File: src/rtl/bss_pkg.sv
// Shared types and constants for the bit-serial subtract sequencer.
package bss_pkg;

    typedef enum logic [1:0] {
        S_IDLE = 2'd0,
        S_RUN  = 2'd1,
        S_DONE = 2'd2
    } bss_state_e;

    localparam int unsigned BSS_WIDTH_DEF = 8;

endpackage

File: src/rtl/bit_serial_sub_ctrl_fs_cell.sv
// Combinational 1-bit full-subtractor cell: d = x - y - bin, bout = borrow out.
module fs_cell (
    input  logic x,
    input  logic y,
    input  logic bin,
    output logic d,
    output logic bout
);

    assign d    = x ^ y ^ bin;
    assign bout = (~x & y) | (~(x ^ y) & bin);

endmodule

File: src/rtl/bit_serial_sub_ctrl.sv
// LSB-first N-bit subtractor built around a single fs_cell, one bit per clock.
// Define BSS_FLAGS_EN to add the registered zero and signed-overflow flags.
module bit_serial_sub_ctrl
    import bss_pkg::*;
#(
    parameter int unsigned WIDTH = BSS_WIDTH_DEF
) (
    input  logic             clk,
    input  logic             rst_n,
    input  logic             start,
    input  logic [WIDTH-1:0] a,
    input  logic [WIDTH-1:0] b,
    output logic             busy,
    output logic             done,
    output logic [WIDTH-1:0] diff,
    output logic             borrow
`ifdef BSS_FLAGS_EN
    ,
    output logic             zero,
    output logic             ovf
`endif
);

    localparam int unsigned CNT_W = (WIDTH > 1) ? $clog2(WIDTH) : 1;

    bss_state_e       state, state_next;
    logic [WIDTH-1:0] a_sr, b_sr;
    logic [WIDTH-2:0] d_sr;
    logic [WIDTH-1:0] d_sr_next;
    logic [CNT_W-1:0] cnt;
    logic             bflop;
    logic             cell_d, cell_bout;
    logic             last_bit;

`ifdef BSS_FLAGS_EN
    logic a_msb, b_msb;
`endif

    fs_cell u_cell (
        .x    (a_sr[0]),
        .y    (b_sr[0]),
        .bin  (bflop),
        .d    (cell_d),
        .bout (cell_bout)
    );

    assign last_bit = (cnt == CNT_W'(WIDTH - 1));
    // Only WIDTH-1 bits are stored; the live cell output completes the word on the final bit.
    assign d_sr_next = {cell_d, d_sr};

    always_ff @(posedge clk or negedge rst_n) begin
        if (!rst_n) begin
            state <= S_IDLE;
        end else begin
            state <= state_next;
        end
    end

    always_comb begin
        state_next = state;
        busy       = 1'b0;
        done       = 1'b0;
        case (state)
            S_IDLE: begin
                if (start) begin
                    state_next = S_RUN;
                end
            end
            S_RUN: begin
                busy = 1'b1;
                if (last_bit) begin
                    state_next = S_DONE;
                end
            end
            S_DONE: begin
                busy       = 1'b1;
                done       = 1'b1;
                state_next = S_IDLE;
            end
            default: begin
                state_next = S_IDLE;
            end
        endcase
    end

    always_ff @(posedge clk or negedge rst_n) begin
        if (!rst_n) begin
            a_sr   <= '0;
            b_sr   <= '0;
            d_sr   <= '0;
            cnt    <= '0;
            bflop  <= 1'b0;
            diff   <= '0;
            borrow <= 1'b0;
`ifdef BSS_FLAGS_EN
            a_msb  <= 1'b0;
            b_msb  <= 1'b0;
            zero   <= 1'b0;
            ovf    <= 1'b0;
`endif
        end else begin
            case (state)
                S_IDLE: begin
                    if (start) begin
                        a_sr  <= a;
                        b_sr  <= b;
                        d_sr  <= '0;
                        cnt   <= '0;
                        bflop <= 1'b0;
`ifdef BSS_FLAGS_EN
                        a_msb <= a[WIDTH-1];
                        b_msb <= b[WIDTH-1];
`endif
                    end
                end
                S_RUN: begin
                    a_sr  <= {1'b0, a_sr[WIDTH-1:1]};
                    b_sr  <= {1'b0, b_sr[WIDTH-1:1]};
                    d_sr  <= d_sr_next[WIDTH-1:1];
                    bflop <= cell_bout;
                    if (last_bit) begin
                        diff   <= d_sr_next;
                        borrow <= cell_bout;
`ifdef BSS_FLAGS_EN
                        zero   <= (d_sr_next == '0);
                        ovf    <= (a_msb != b_msb) && (cell_d != a_msb);
`endif
                    end else begin
                        cnt <= cnt + 1'b1;
                    end
                end
                default: begin
                end
            endcase
        end
    end

endmodule

File: config.mk
export PLATFORM = ihp-sg13g2
export DESIGN_NAME = bit_serial_sub_ctrl
export DESIGN_NICKNAME = d
export VERILOG_FILES = /design/src/rtl/bss_pkg.sv /design/src/rtl/bit_serial_sub_ctrl_fs_cell.sv /design/src/rtl/bit_serial_sub_ctrl.sv
export SDC_FILE = /design/constraint.sdc
export NUM_CORES = 1
export LEC_CHECK = 0
export ABC_AREA = 0
export BUFFER_PORTS_ARGS = -buffer_cell sg13g2_buf_2
export CORE_MARGIN = 20
export CORE_UTILIZATION = 35
export DETAILED_ROUTE_END_ITERATION = 8
export MAX_ROUTING_LAYER = Metal4
export PLACE_DENSITY = 0.65
export SETUP_SLACK_MARGIN = 0.15
export SLEW_MARGIN = 30
export SYNTH_ARGS = -nofsm -noshare
export SYNTH_HDL_FRONTEND = slang
export SYNTH_SLANG_ARGS = --single-unit
File: constraint.sdc
create_clock -name clk -period 0.9 [get_ports clk]
set_input_delay 0.09 -clock clk [delete_from_list [all_inputs] [get_ports clk]]
set_output_delay 0.09 -clock clk [all_outputs]
set_load 0.1 [all_outputs]
==> impl_metrics.xml, run 1 <==
<?xml version="1.0" encoding="UTF-8"?>
<metrics>
  <group name="run_status">
    <metric name="result_of_the_run" unit="">finished with violations</metric>
    <metric name="violations" unit="">setup timing</metric>
  </group>
  <group name="timing">
    <metric name="min_period" unit="ns">0.959</metric>
    <metric name="min_period_over_period" unit="%">107</metric>
    <metric name="timing.fmax" unit="GHz">1.04</metric>
    <metric name="fanout_violations" unit="">0</metric>
    <metric name="worst_slew_margin_rel" unit="%">90.7</metric>
    <metric name="final-hold-violation-count" unit="">0</metric>
    <metric name="finalMaxSlewViolations" unit="">0</metric>
    <metric name="finalWorstSetupSlack" unit="ns">-0.0591</metric>
    <metric name="transition_time_of_the_tightest_slew_check_pin" unit="ns">0.234</metric>
    <metric name="finalClockSkew" unit="ns">0.00452</metric>
    <metric name="finalSetupViolCount" unit="">19</metric>
    <metric name="rsz0062_at_grt" unit="">yes</metric>
  </group>
  <group name="clocking">
    <metric name="hold_buffers" unit="">0</metric>
    <metric name="clock_sinks" unit="">38</metric>
    <metric name="numCtsBuffers" unit="">9</metric>
    <metric name="cts_htree_levels" unit="">3</metric>
    <metric name="clk_transition_reported_paths" unit="ns">0.04</metric>
    <metric name="clock_tree.buffer_depth" unit="">2</metric>
    <metric name="clock_tree.root_cell" unit="">buf_4</metric>
    <metric name="tritoncts" unit="">done</metric>
    <metric name="clock_latency_late_sink" unit="ns">0.23</metric>
  </group>
  <group name="min_path">
    <metric name="hold_path_class" unit="">in -&gt; reg</metric>
    <metric name="hold_path.startpoint" unit="">b[1]</metric>
    <metric name="min_to" unit="">b_sr[1]$_DFFE_PN0P_</metric>
    <metric name="hold_path_depth" unit="">3</metric>
  </group>
  <group name="placed_design">
    <metric name="place.port_buffers" unit="">29</metric>
    <metric name="placed_cells_incl_taps" unit="">200</metric>
    <metric name="post_dp_cell_area" unit="mm^2">0.00353</metric>
    <metric name="final_estimated_routing_congestion_in_global_placement" unit="">0.638</metric>
    <metric name="dp_hpwl" unit="um">4050</metric>
  </group>
  <group name="setup_path">
    <metric name="r2r_slack" unit="ns">-0.06</metric>
    <metric name="worstSetupStartpointType" unit="">flop</metric>
    <metric name="cpMaxStageDelayCell" unit="">dfrbpq_2</metric>
    <metric name="rr_endpoint" unit="">diff[0]$_DFFE_PN0P_</metric>
    <metric name="worst_ep_arrival_time" unit="ns">1.07</metric>
    <metric name="worst_ep_required_time" unit="ns">1.01</metric>
    <metric name="timing.critical_path.cells" unit="">nor2b_2 &gt; buf_1 &gt; nand4_1 &gt; buf_4 &gt; mux2_1</metric>
    <metric name="criticalPathCategory" unit="">reg -&gt; reg</metric>
    <metric name="critPathCaptureType" unit="">flop</metric>
    <metric name="worst_r2r_path_depth" unit="">5</metric>
    <metric name="max_stage_delay" unit="ns">0.21</metric>
    <metric name="r2r_start" unit="">state[0]$_DFFE_PN0P_</metric>
    <metric name="critPathMaxFanout" unit="">7</metric>
  </group>
  <group name="logic_synthesis">
    <metric name="yosysWarningCount" unit="">1</metric>
    <metric name="synth.yosys.seq_area_share" unit="%">61.9</metric>
    <metric name="post-synth-top-area-cell" unit="">dfrbpq_1</metric>
    <metric name="synth_top_cells_by_area" unit="">dfrbpq_1, a22oi_1, o21ai_1, mux2_1, inv_1</metric>
    <metric name="synth.cell_area" unit="mm^2">0.00301</metric>
    <metric name="netlist-cell-type-count" unit="">22</metric>
    <metric name="post_synth_inst_count" unit="">154</metric>
    <metric name="ys_seq_elements" unit="">38</metric>
    <metric name="synthesis.area_per_instance" unit="um^2">19.5</metric>
    <metric name="synthesis.nets" unit="">173</metric>
    <metric name="yosysTopAreaCellShare" unit="%">61.9</metric>
  </group>
  <group name="pwr">
    <metric name="cellLeakagePower" unit="nW">282</metric>
    <metric name="power.density_cell_area" unit="mW/mm^2">1850</metric>
    <metric name="totalPowerFinal" unit="W">0.00749</metric>
    <metric name="pwr-share-comb" unit="%">41.3</metric>
    <metric name="sequentialPowerShare" unit="%">48.7</metric>
    <metric name="cellInternalPower" unit="W">0.00516</metric>
    <metric name="power.net_switching" unit="W">0.00233</metric>
    <metric name="sw_frac_of_total" unit="%">31.1</metric>
    <metric name="pwr-share-clk" unit="%">10.0</metric>
    <metric name="power.ir.vdd_worst" unit="V">0.0126</metric>
  </group>
  <group name="floorplanning">
    <metric name="die_height" unit="um">133</metric>
    <metric name="design.die.area" unit="mm^2">0.0176</metric>
    <metric name="floorplan.initialDensity" unit="%">37.5</metric>
    <metric name="ioPinCount" unit="">30</metric>
    <metric name="rows" unit="">23</metric>
    <metric name="dieWidth" unit="um">133</metric>
    <metric name="floorplan.core_area" unit="mm^2">0.00801</metric>
    <metric name="num_tap_cells" unit="">0</metric>
  </group>
  <group name="detailed_routing">
    <metric name="drc" unit="">0</metric>
    <metric name="mean_routed_wirelength_per_cell" unit="um">26.3</metric>
    <metric name="detail_route.wirelength" unit="um">5880</metric>
    <metric name="drt_iter0_drc" unit="">63</metric>
    <metric name="dr.pass1.iters" unit="">4</metric>
    <metric name="dr_total_vias" unit="">1383</metric>
    <metric name="antenna_left" unit="">0</metric>
    <metric name="via_per_inst" unit="">6.17</metric>
  </group>
  <group name="cells_and_area">
    <metric name="area_delta_synth_final" unit="%">34.3</metric>
    <metric name="final_util" unit="%">50.4</metric>
    <metric name="num-nets-final" unit="">243</metric>
    <metric name="post-route-cell-area" unit="mm^2">0.00404</metric>
    <metric name="number_of_non_filler_instances_in_the_completed_layout" unit="">224</metric>
    <metric name="num_antenna_cells" unit="">0</metric>
    <metric name="drive_gt1_share" unit="%">34.4</metric>
  </group>
  <group name="grt">
    <metric name="grt_antenna_before_repair" unit="">0</metric>
    <metric name="global_route.overflow_total" unit="">0</metric>
    <metric name="first_global_vias" unit="">1467</metric>
    <metric name="global_route_wire_length_before_repair" unit="um">9090</metric>
    <metric name="grt_use_total" unit="%">6.61</metric>
    <metric name="grt_max_degree" unit="">9</metric>
  </group>
  <group name="flow_run">
    <metric name="drv_cap" unit="">0</metric>
  </group>
</metrics>
## metal layers
layer   wire [um]  GRT usage, %  vias to the layer above
Metal3       2810          8.41                       13
Metal5          0             -                        -
Metal4         56         0.161                        0
Metal2       3020          10.7                      632
Metal1          -             -                      738
## power by group through the flow
stage | registers [W] | logic (W) | clock network [W]
after floorplan | 0.00400 | 0.00127 | 0
after global placement | 0.00364 | 0.00234 | 0
after detailed placement | 0.00366 | 0.00237 | 0
after CTS | 0.00364 | 0.00281 | 0.000769
after global routing | 0.00371 | 0.00328 | 0.000824
final | 0.00365 | 0.00309 | 0.000750
## layout by cell type, fill, tap and decap left out, drive strengths merged
master  count
nor2b       3
nand2       8
nand4       1
a21oi       3
a22oi      38
nor3        1
o21ai      19
mux2        8
nor2        4
inv        15
xnor2       2
buf        78
nand3       1
nand2b      1
dfrbpq     38
and2        1
a21o        1
or2         1
nand3b      1
## worst max-delay path by stage
stage                                    start  depth (start not counted)  slack, ns                   to
final                     state[0]$_DFFE_PN0P_                          5      -0.06  diff[0]$_DFFE_PN0P_
after detailed placement  state[0]$_DFFE_PN0P_                          5      -0.02  b_sr[6]$_DFFE_PN0P_
after global routing      state[0]$_DFFE_PN0P_                          5      -0.11  diff[3]$_DFFE_PN0P_
after CTS                 state[0]$_DFFE_PN0P_                          4      -0.05                 busy
after floorplan           state[1]$_DFFE_PN0P_                          4      -0.15                 busy
after global placement    state[0]$_DFFE_PN0P_                          5      -0.02  b_sr[6]$_DFFE_PN0P_
## flip-flops by register name (all words and copies together), names as in the netlist
signal  count
b_sr        8
diff        8
borrow      1
cnt         3
state       2
bflop       1
d_sr        7
a_sr        8
## critical path, delay by kind of cell (launching register included)
| family | cells | cell delay, ns |
|---|---|---|
| AND/OR/NAND/NOR | 2 | 0.26 |
| flip-flops | 1 | 0.21 |
| buffers and inverters | 2 | 0.24 |
| multiplexers | 1 | 0.13 |
## kinds of logic after synthesis
family / share of synthesized area [%]
flops: 61.9
simple gates: 6.22
xor+xnor: 0.965
buf+inv: 5.31
mux: 4.83
compound gates: 20.8
## cell usage after synthesis
cell type,count
nand4_1,1
o21ai_1,19
nand3_1,1
dfrbpq_1,38
xnor2_1,2
nand3b_1,1
inv_1,13
nand2_1,8
or2_1,1
buf_2,1
nor2_1,4
nand2b_1,1
nor2b_2,1
mux2_1,8
a21o_1,1
nor3_1,1
and2_1,1
a22oi_1,38
buf_4,2
nor2b_1,2
buf_1,7
a21oi_1,3
## layout make-up
type	count	area, um^2
sequential	38	1870
inverter	13	85.3
multi-input combinational	93	1010
clock inverter	2	10.9
clock buffer	9	131
fill	443	3970
timing repair buffer	69	940
## stage by stage
stage	worst slack, ns	TNS (ns)	hold WS [ns]
2_1_floorplan	-0.148	-0.148	0.187
4_1_cts	-0.0485	-0.275	0.0584
5_1_grt	-0.112	-1.78	0.0454
3_3_place_gp	-0.0231	-0.0351	0.276
6_report	-0.0591	-0.652	0.0695
3_5_place_dp	-0.0193	-0.0465	0.282
## what timing repair did
action	CTS	global route
cloned	0	0
setup endpoints to repair	41	48
pin swaps	5	9
resized for setup	30	18
setup buffers	11	2
endpoints found under the hold margin	0	0
Power figures use the tool's default switching activity.
==> inputs of run 2 (changes only) <==
--- a/config.mk
+++ b/config.mk
@@ -5,13 +5,13 @@
 export SDC_FILE = /design/constraint.sdc
 export NUM_CORES = 1
 export LEC_CHECK = 0
-export ABC_AREA = 0
+export ABC_AREA = 1
 export BUFFER_PORTS_ARGS = -buffer_cell sg13g2_buf_2
 export CORE_MARGIN = 20
 export CORE_UTILIZATION = 35
 export DETAILED_ROUTE_END_ITERATION = 8
 export MAX_ROUTING_LAYER = Metal4
-export PLACE_DENSITY = 0.65
+export PLACE_DENSITY = 0.63
 export SETUP_SLACK_MARGIN = 0.15
 export SLEW_MARGIN = 30
 export SYNTH_ARGS = -nofsm -noshare
==> constraint.sdc (replaced) <==
create_clock -name clk -period 1 [get_ports clk]
set_input_delay 0.1 -clock clk [delete_from_list [all_inputs] [get_ports clk]]
set_output_delay 0.1 -clock clk [all_outputs]
set_load 0.1 [all_outputs]
==> run 2 against run 1 <==
- the flow now finishes without violations
- highest routed layer unchanged
- clock skew hardly changed
- clock power is 11% lower
- die area is 0.67% higher
- flip-flop and latch count stayed put
- total power is 21% lower
- non-clock buffer count is 9 lower
- synthesized area is 0.97% higher
- critical endpoint is now busy
- sequential power is 13% lower
- critical path depth is 1 lower
- synthesized cell count is 21% higher
- clock-buffer cell count stayed put
==> impl_metrics.xml, run 2 <==
<?xml version="1.0" encoding="UTF-8"?>
<metrics>
  <group name="cells_and_area">
    <metric name="number_of_non_filler_instances_in_the_completed_layout" unit="">252</metric>
    <metric name="largest_registers" unit="">a_sr x8, b_sr x8, diff x8</metric>
    <metric name="most_used_cells_in_the_layout_excluding_fill_and_tap_cells" unit="">nand2_1, dfrbpq_1, buf_2, buf_1, nand3_1</metric>
    <metric name="final_util" unit="%">46.3</metric>
    <metric name="area_delta_synth_final" unit="%">22.8</metric>
    <metric name="drive_gt1_share" unit="%">23.8</metric>
    <metric name="final_common_cell" unit="">nand2_1</metric>
    <metric name="num-nets-final" unit="">271</metric>
    <metric name="num_antenna_cells" unit="">0</metric>
  </group>
  <group name="logic_synthesis">
    <metric name="netlist-cell-type-count" unit="">15</metric>
    <metric name="yosysTopAreaCellShare" unit="%">61.3</metric>
    <metric name="synth_most_common_cell" unit="">nand2_1</metric>
    <metric name="yosysWarningCount" unit="">1</metric>
    <metric name="ys_seq_elements" unit="">38</metric>
    <metric name="synthesis.nets" unit="">205</metric>
    <metric name="post_synth_inst_count" unit="">186</metric>
    <metric name="synth-main-ff-cell" unit="">dfrbpq_1</metric>
    <metric name="synthTopCellsByCount" unit="">nand2_1, dfrbpq_1, nand3_1</metric>
    <metric name="synth_top_cells_by_area" unit="">dfrbpq_1, nand2_1, nand3_1, o21ai_1, inv_1</metric>
    <metric name="synthesis.area_per_instance" unit="um^2">16.3</metric>
    <metric name="synth.yosys.seq_area_share" unit="%">61.3</metric>
    <metric name="post-synth-top-area-cell" unit="">dfrbpq_1</metric>
    <metric name="synth.cell_area" unit="mm^2">0.00304</metric>
  </group>
  <group name="grt">
    <metric name="grt_max_degree" unit="">9</metric>
    <metric name="global_route_wire_length_before_repair" unit="um">8330</metric>
    <metric name="first_global_vias" unit="">1442</metric>
    <metric name="grt_antenna_before_repair" unit="">0</metric>
    <metric name="global_route.overflow_total" unit="">0</metric>
    <metric name="grt_use_total" unit="%">5.93</metric>
  </group>
  <group name="timing">
    <metric name="final-hold-violation-count" unit="">0</metric>
    <metric name="rsz0062_at_grt" unit="">yes</metric>
    <metric name="timing.fmax" unit="GHz">1.22</metric>
    <metric name="fanout_violations" unit="">0</metric>
    <metric name="finalWorstSetupSlack" unit="ns">0.177</metric>
    <metric name="finalMaxSlewViolations" unit="">0</metric>
    <metric name="finalSetupViolCount" unit="">0</metric>
    <metric name="finalClockSkew" unit="ns">0.00450</metric>
    <metric name="min_period" unit="ns">0.823</metric>
    <metric name="min_period_over_period" unit="%">82.3</metric>
    <metric name="transition_time_of_the_tightest_slew_check_pin" unit="ns">0.231</metric>
    <metric name="worst_slew_margin_rel" unit="%">90.8</metric>
  </group>
  <group name="pwr">
    <metric name="power.density_cell_area" unit="mW/mm^2">1590</metric>
    <metric name="cellLeakagePower" unit="nW">288</metric>
    <metric name="power.ir.vdd_worst" unit="V">0.0113</metric>
    <metric name="totalPowerFinal" unit="W">0.00594</metric>
  </group>
  <group name="floorplanning">
    <metric name="design.die.area" unit="mm^2">0.0177</metric>
    <metric name="rows" unit="">23</metric>
    <metric name="floorplan.core_area" unit="mm^2">0.00805</metric>
    <metric name="die_height" unit="um">133</metric>
    <metric name="dieWidth" unit="um">133</metric>
    <metric name="ioPinCount" unit="">30</metric>
    <metric name="num_tap_cells" unit="">0</metric>
    <metric name="floorplan.initialDensity" unit="%">37.7</metric>
  </group>
  <group name="placed_design">
    <metric name="placed_cells_incl_taps" unit="">229</metric>
    <metric name="dp_hpwl" unit="um">3910</metric>
    <metric name="place.port_buffers" unit="">29</metric>
    <metric name="final_estimated_routing_congestion_in_global_placement" unit="">0.591</metric>
    <metric name="dpl_worst_slack" unit="ns">0.127</metric>
  </group>
  <group name="setup_path">
    <metric name="max_stage_delay" unit="ns">0.18</metric>
    <metric name="worst_ep_arrival_time" unit="ns">0.72</metric>
    <metric name="r2r_slack" unit="ns">0.18</metric>
    <metric name="critPathMaxFanout" unit="">4</metric>
    <metric name="critPathTopFamily" unit="">flip-flops</metric>
    <metric name="r2r_start" unit="">state[1]$_DFFE_PN0P_</metric>
    <metric name="critPathCaptureType" unit="">output port</metric>
    <metric name="criticalPathCategory" unit="">reg -&gt; out</metric>
    <metric name="rr_endpoint" unit="">cnt[2]$_DFFE_PN0P_</metric>
    <metric name="cp_num_buf_inv" unit="">2</metric>
    <metric name="timing.critical_path.cells" unit="">inv_2 &gt; nand2_2 &gt; nand2b_1 &gt; buf_8</metric>
    <metric name="cpMaxStageDelayCell" unit="">dfrbpq_1</metric>
    <metric name="worst_ep_required_time" unit="ns">0.90</metric>
    <metric name="worst_r2r_path_depth" unit="">6</metric>
    <metric name="worstSetupStartpointType" unit="">flop</metric>
  </group>
  <group name="min_path">
    <metric name="hold_path.startpoint" unit="">a[7]</metric>
    <metric name="hold_path_depth" unit="">3</metric>
    <metric name="min_to" unit="">a_sr[7]$_DFFE_PN0P_</metric>
    <metric name="hold_path_class" unit="">in -&gt; reg</metric>
  </group>
  <group name="run_status">
    <metric name="result_of_the_run" unit="">finished clean</metric>
  </group>
  <group name="clocking">
    <metric name="numCtsBuffers" unit="">9</metric>
    <metric name="clock_tree.buffer_depth" unit="">2</metric>
    <metric name="clock_sinks" unit="">38</metric>
    <metric name="hold_buffers" unit="">0</metric>
    <metric name="clock_tree.root_cell" unit="">buf_4</metric>
    <metric name="cts_htree_levels" unit="">3</metric>
    <metric name="tritoncts" unit="">done</metric>
    <metric name="clock_latency_late_sink" unit="ns">0.22</metric>
    <metric name="clk_transition_reported_paths" unit="ns">0.04</metric>
  </group>
  <group name="flow_run">
    <metric name="drv_cap" unit="">0</metric>
  </group>
  <group name="detailed_routing">
    <metric name="routed-wl-metal3" unit="um">2250</metric>
    <metric name="drt-metal2-wl" unit="um">2950</metric>
    <metric name="dr.pass1.iters" unit="">4</metric>
    <metric name="route.metal4.wl" unit="um">11</metric>
    <metric name="via_per_inst" unit="">5.22</metric>
    <metric name="dr_total_vias" unit="">1315</metric>
    <metric name="drt_iter0_drc" unit="">47</metric>
    <metric name="drc" unit="">0</metric>
    <metric name="antenna_left" unit="">0</metric>
    <metric name="detail_route.wirelength" unit="um">5210</metric>
    <metric name="mean_routed_wirelength_per_cell" unit="um">20.7</metric>
  </group>
</metrics>
run 2: changes by cell type after synthesis, sizes merged, moves of 2 or more:
| cell | before | now |
|---|---|---|
| buf | 10 | 5 |
| mux2 | 8 | 0 |
| o21ai | 19 | 15 |
| xnor2 | 2 | 0 |
| nor2b | 3 | 0 |
| a22oi | 38 | 0 |
| inv | 13 | 18 |
| nand2 | 8 | 81 |
| nand3 | 1 | 19 |
run 2: worst max path at each step:
stage | cells past startpoint | end | start
after floorplan | 2 | busy | state[0]$_DFFE_PN0P_
after global placement | 7 | b_sr[2]$_DFFE_PN0P_ | state[1]$_DFFE_PN0P_
after detailed placement | 6 | b_sr[5]$_DFFE_PN0P_ | state[0]$_DFFE_PN0P_
after CTS | 3 | busy | state[0]$_DFFE_PN0P_
after global routing | 4 | busy | state[1]$_DFFE_PN0P_
final | 4 | busy | state[1]$_DFFE_PN0P_
run 2: worst register-to-register path, stage delays in order, from the launching register on:
cell and delay [ns]:
dfrbpq_1 0.18, inv_2 0.04, nand2_1 0.09, nor2_2 0.16, buf_2 0.13, buf_1 0.07
a21oi_1 0.04
run 2: kinds of logic (layout without fill, tap and decap cells):
kind of cell | count (synthesis) | after routing | share of synthesized area, %
buffers and inverters | 23 | 89 | 6.03
and+or+nand+nor | 107 | 107 | 27.3
AOI/OAI and AO/OA | 18 | 18 | 5.38
DFF | 38 | 38 | 61.3
run 2: cell type report:
class                   instances  area, um^2
fillers                       494        4330
flip-flops and latches         38        1870
multi-input cells             125        1000
repair buffers                 60         610
clock buffers                   9         131
inverters                      18         112
clock inverters                 2        10.9
run 2: power by group:
| part | internal (W) | switching [W] |
|---|---|---|
| logic | 0.000725 | 0.00137 |
| clock network | 0.000335 | 0.000329 |
| registers | 0.00297 | 0.000214 |
run 2: repair_timing:
item                                    4_1_cts  5_1_grt
pin swaps                                     3        4
resized for setup                             4       15
endpoints found under the setup margin       16       32
setup buffers                                 4        8
run 2: stage by stage:
stage	TNS [ns]	area (um^2)	hold WS (ns)
after floorplan	-0.0699	3040	0.197
after global placement	0	3390	0.270
after detailed placement	0	3390	0.274
after CTS	0	3580	0.0293
after global routing	0	3730	0.0219
final	0	3730	0.0347
run 2: layer usage:
layer	track usage (%)	part of all wire [%]	vias up
Metal2	10.7	57	561
Metal5	-	0	-
Metal1	-	-	749
Metal4	0	0.21	0
Metal3	6.83	43	5
==> inputs of run 3 (changes only) <==
==> constraint.sdc (replaced) <==
create_clock -name clk -period 0.8 [get_ports clk]
set_input_delay 0.08 -clock clk [delete_from_list [all_inputs] [get_ports clk]]
set_output_delay 0.08 -clock clk [all_outputs]
set_load 0.1 [all_outputs]
==> run 3 against run 2 <==
- critical path depth is 3 higher
- setup slack lost 0.23 ns
- global-route usage is 0.33 points higher
- utilization is 9.1 points higher
- clock-buffer cell count is 5 higher
- the run now ends with setup timing unresolved
- first-iteration DRC count up 43%
- total power is 48% higher
- via count up 4.7%
- clock skew shrank 0.0012 ns
- clock power increased by 42%
- sequential share of layout area is 7.9 points lower
- critical path type is now reg -> reg
- routed wire length increased by 8.7%
==> impl_metrics.xml, run 3 (synthesis gave the netlist of run 2 again) <==
<?xml version="1.0" encoding="UTF-8"?>
<metrics>
  <group name="run_status">
    <metric name="result_of_the_run" unit="">finished with violations</metric>
    <metric name="violations" unit="">setup timing</metric>
  </group>
  <group name="pwr">
    <metric name="sequentialPowerShare" unit="%">46.8</metric>
    <metric name="power.density_cell_area" unit="mW/mm^2">1970</metric>
    <metric name="cellLeakagePower" unit="nW">263</metric>
    <metric name="pwr-share-comb" unit="%">42.5</metric>
    <metric name="power.ir.vdd_worst" unit="V">0.0234</metric>
    <metric name="cellInternalPower" unit="W">0.00609</metric>
    <metric name="totalPowerFinal" unit="W">0.00881</metric>
    <metric name="sw_frac_of_total" unit="%">30.9</metric>
    <metric name="pwr-share-clk" unit="%">10.7</metric>
    <metric name="power.net_switching" unit="W">0.00272</metric>
  </group>
  <group name="timing">
    <metric name="timing.fmax" unit="GHz">1.17</metric>
    <metric name="min_period_over_period" unit="%">107</metric>
    <metric name="finalSetupViolCount" unit="">30</metric>
    <metric name="rsz0062_at_grt" unit="">yes</metric>
    <metric name="final-hold-violation-count" unit="">0</metric>
    <metric name="finalClockSkew" unit="ns">0.00328</metric>
    <metric name="transition_time_of_the_tightest_slew_check_pin" unit="ns">0.231</metric>
    <metric name="finalWorstSetupSlack" unit="ns">-0.0551</metric>
    <metric name="finalMaxSlewViolations" unit="">0</metric>
    <metric name="worst_slew_margin_rel" unit="%">90.8</metric>
    <metric name="min_period" unit="ns">0.855</metric>
    <metric name="fanout_violations" unit="">0</metric>
    <metric name="setup_tns" unit="ns">-0.792</metric>
  </group>
  <group name="cells_and_area">
    <metric name="num_antenna_cells" unit="">0</metric>
    <metric name="area_delta_synth_final" unit="%">47.0</metric>
    <metric name="final_common_cell" unit="">nand2_1</metric>
    <metric name="fillers" unit="">446</metric>
    <metric name="total_area_of_multi_input_combinational_cells" unit="mm^2">0.00108</metric>
    <metric name="most_used_cells_in_the_layout_excluding_fill_and_tap_cells" unit="">nand2_1, dfrbpq_1, buf_1, nand2_2, buf_2</metric>
    <metric name="num-nets-final" unit="">284</metric>
    <metric name="largest_registers" unit="">a_sr x8, b_sr x8, diff x8</metric>
    <metric name="sequential_cell_area" unit="mm^2">0.00188</metric>
    <metric name="drive_gt1_share" unit="%">37.8</metric>
  </group>
  <group name="detailed_routing">
    <metric name="mean_routed_wirelength_per_cell" unit="um">21.0</metric>
    <metric name="drc" unit="">0</metric>
    <metric name="dr.pass1.iters" unit="">4</metric>
    <metric name="drt_iter0_drc" unit="">67</metric>
    <metric name="dr_total_vias" unit="">1377</metric>
    <metric name="antenna_left" unit="">0</metric>
    <metric name="via_per_inst" unit="">5.10</metric>
    <metric name="detail_route.wirelength" unit="um">5660</metric>
  </group>
  <group name="grt">
    <metric name="global_route_wire_length_before_repair" unit="um">8690</metric>
    <metric name="grt_max_degree" unit="">9</metric>
    <metric name="grt_antenna_before_repair" unit="">0</metric>
    <metric name="grt_use_total" unit="%">6.26</metric>
    <metric name="first_global_vias" unit="">1455</metric>
    <metric name="global_route.overflow_total" unit="">0</metric>
  </group>
  <group name="clocking">
    <metric name="clock_tree.buffer_depth" unit="">2</metric>
    <metric name="tritoncts" unit="">done</metric>
    <metric name="clock_tree.root_cell" unit="">buf_4</metric>
    <metric name="clock_sinks" unit="">38</metric>
    <metric name="cts_htree_levels" unit="">3</metric>
    <metric name="clock_latency_late_sink" unit="ns">0.23</metric>
    <metric name="clk_transition_reported_paths" unit="ns">0.04</metric>
    <metric name="numCtsBuffers" unit="">9</metric>
  </group>
  <group name="setup_path">
    <metric name="critPathCaptureType" unit="">flop</metric>
    <metric name="max_stage_delay" unit="ns">0.18</metric>
    <metric name="critPathMaxFanout" unit="">6</metric>
    <metric name="cp_num_buf_inv" unit="">4</metric>
    <metric name="r2r_start" unit="">state[1]$_DFFE_PN0P_</metric>
    <metric name="cpMaxStageDelayCell" unit="">dfrbpq_1</metric>
    <metric name="worst_ep_required_time" unit="ns">0.89</metric>
    <metric name="critical_path.startpoint" unit="">state[1]$_DFFE_PN0P_</metric>
    <metric name="critPathTopFamily" unit="">buffers and inverters</metric>
    <metric name="criticalPathCategory" unit="">reg -&gt; reg</metric>
    <metric name="worst_ep_arrival_time" unit="ns">0.95</metric>
    <metric name="timing.critical_path.cells" unit="">inv_2 &gt; nand2_2 &gt; buf_2 &gt; nor2_2 &gt; inv_4 &gt; buf_1 &gt; o21ai_1</metric>
    <metric name="worstSetupStartpointType" unit="">flop</metric>
  </group>
  <group name="floorplanning">
    <metric name="dieWidth" unit="um">133</metric>
    <metric name="rows" unit="">23</metric>
    <metric name="floorplan.core_area" unit="mm^2">0.00805</metric>
    <metric name="design.die.area" unit="mm^2">0.0177</metric>
    <metric name="ioPinCount" unit="">30</metric>
    <metric name="floorplan.initialDensity" unit="%">37.7</metric>
    <metric name="num_tap_cells" unit="">0</metric>
    <metric name="die_height" unit="um">133</metric>
  </group>
  <group name="placed_design">
    <metric name="place.port_buffers" unit="">29</metric>
    <metric name="dp_hpwl" unit="um">3920</metric>
    <metric name="final_estimated_routing_congestion_in_global_placement" unit="">0.623</metric>
  </group>
  <group name="min_path">
    <metric name="hold_path_class" unit="">in -&gt; reg</metric>
    <metric name="hold_path.startpoint" unit="">a[6]</metric>
  </group>
  <group name="flow_run">
    <metric name="drv_cap" unit="">0</metric>
  </group>
</metrics>
[run 3: final timing paths]
check | endpoint | slack (ns) | cells after the start
max | diff[3]$_DFFE_PN0P_ | -0.06 | 7
min | a_sr[6]$_DFFE_PN0P_ | 0.04 | 3
max reg2reg | diff[3]$_DFFE_PN0P_ | -0.06 | 7
min reg2reg | d_sr[3]$_DFFE_PN0P_ | 0.29 | 2
max in group asynchronous | cnt[1]$_DFFE_PN0P_ | 0.41 | 2
min in group asynchronous | diff[0]$_DFFE_PN0P_ | 0.08 | 1
[run 3: what timing repair did]
action | CTS | global route
pin swaps | 4 | 2
endpoints found under the setup margin | 48 | 49
setup buffers | 11 | 8
hold buffers | 0 | 2
endpoints found under the hold margin | 0 | 2
gates resized for setup | 57 | 9
[run 3: power by group through the flow]
stage	Clock (W)	Combinational (W)	Sequential (W)
floorplan	0	0.00131	0.00461
global placement	0	0.00259	0.00403
detailed placement	0	0.00262	0.00404
CTS	0.000968	0.00337	0.00409
global route	0.00105	0.00400	0.00417
finish	0.000945	0.00374	0.00412
[run 3: through the flow]
step | setup slack, ns | util [%] | instances | instance area [um^2] | hold slack (ns)
2_1_floorplan | -0.245 | - | 186 | 3130 | 0.177
3_3_place_gp | -0.00377 | 44.0 | 233 | 3540 | 0.250
3_5_place_dp | -0.0406 | 44.0 | 233 | 3540 | 0.259
4_1_cts | -0.0543 | 51.9 | 260 | 4180 | 0.00764
5_1_grt | -0.108 | 55.4 | 270 | 4470 | 0.0306
6_report | -0.0551 | 55.4 | 270 | 4470 | 0.0433
[run 3: final cells by class]
type | instances | area share (%)
clock buffer | 14 | 3.74
clock inverter | 2 | 0.244
inverter | 18 | 2.60
multi-input combinational | 125 | 24.3
sequential | 38 | 42.1
timing repair buffer | 73 | 27.1
[run 3: per-layer routing]
layer / wire [um] / track usage (%) / up-vias
Metal5: 0 / - / -
Metal4: 28 / 0 / 0
Metal3: 2520 / 7.27 / 11
Metal1: - / - / 778
Metal2: 3110 / 11.2 / 588
[run 3: worst reg2reg max path, stage by stage (launching register included)]
cell,delay [ns]
dfrbpq_1,0.18
inv_2,0.04
nand2_2,0.07
buf_2,0.10
nor2_2,0.11
inv_4,0.07
buf_1,0.07
o21ai_1,0.09
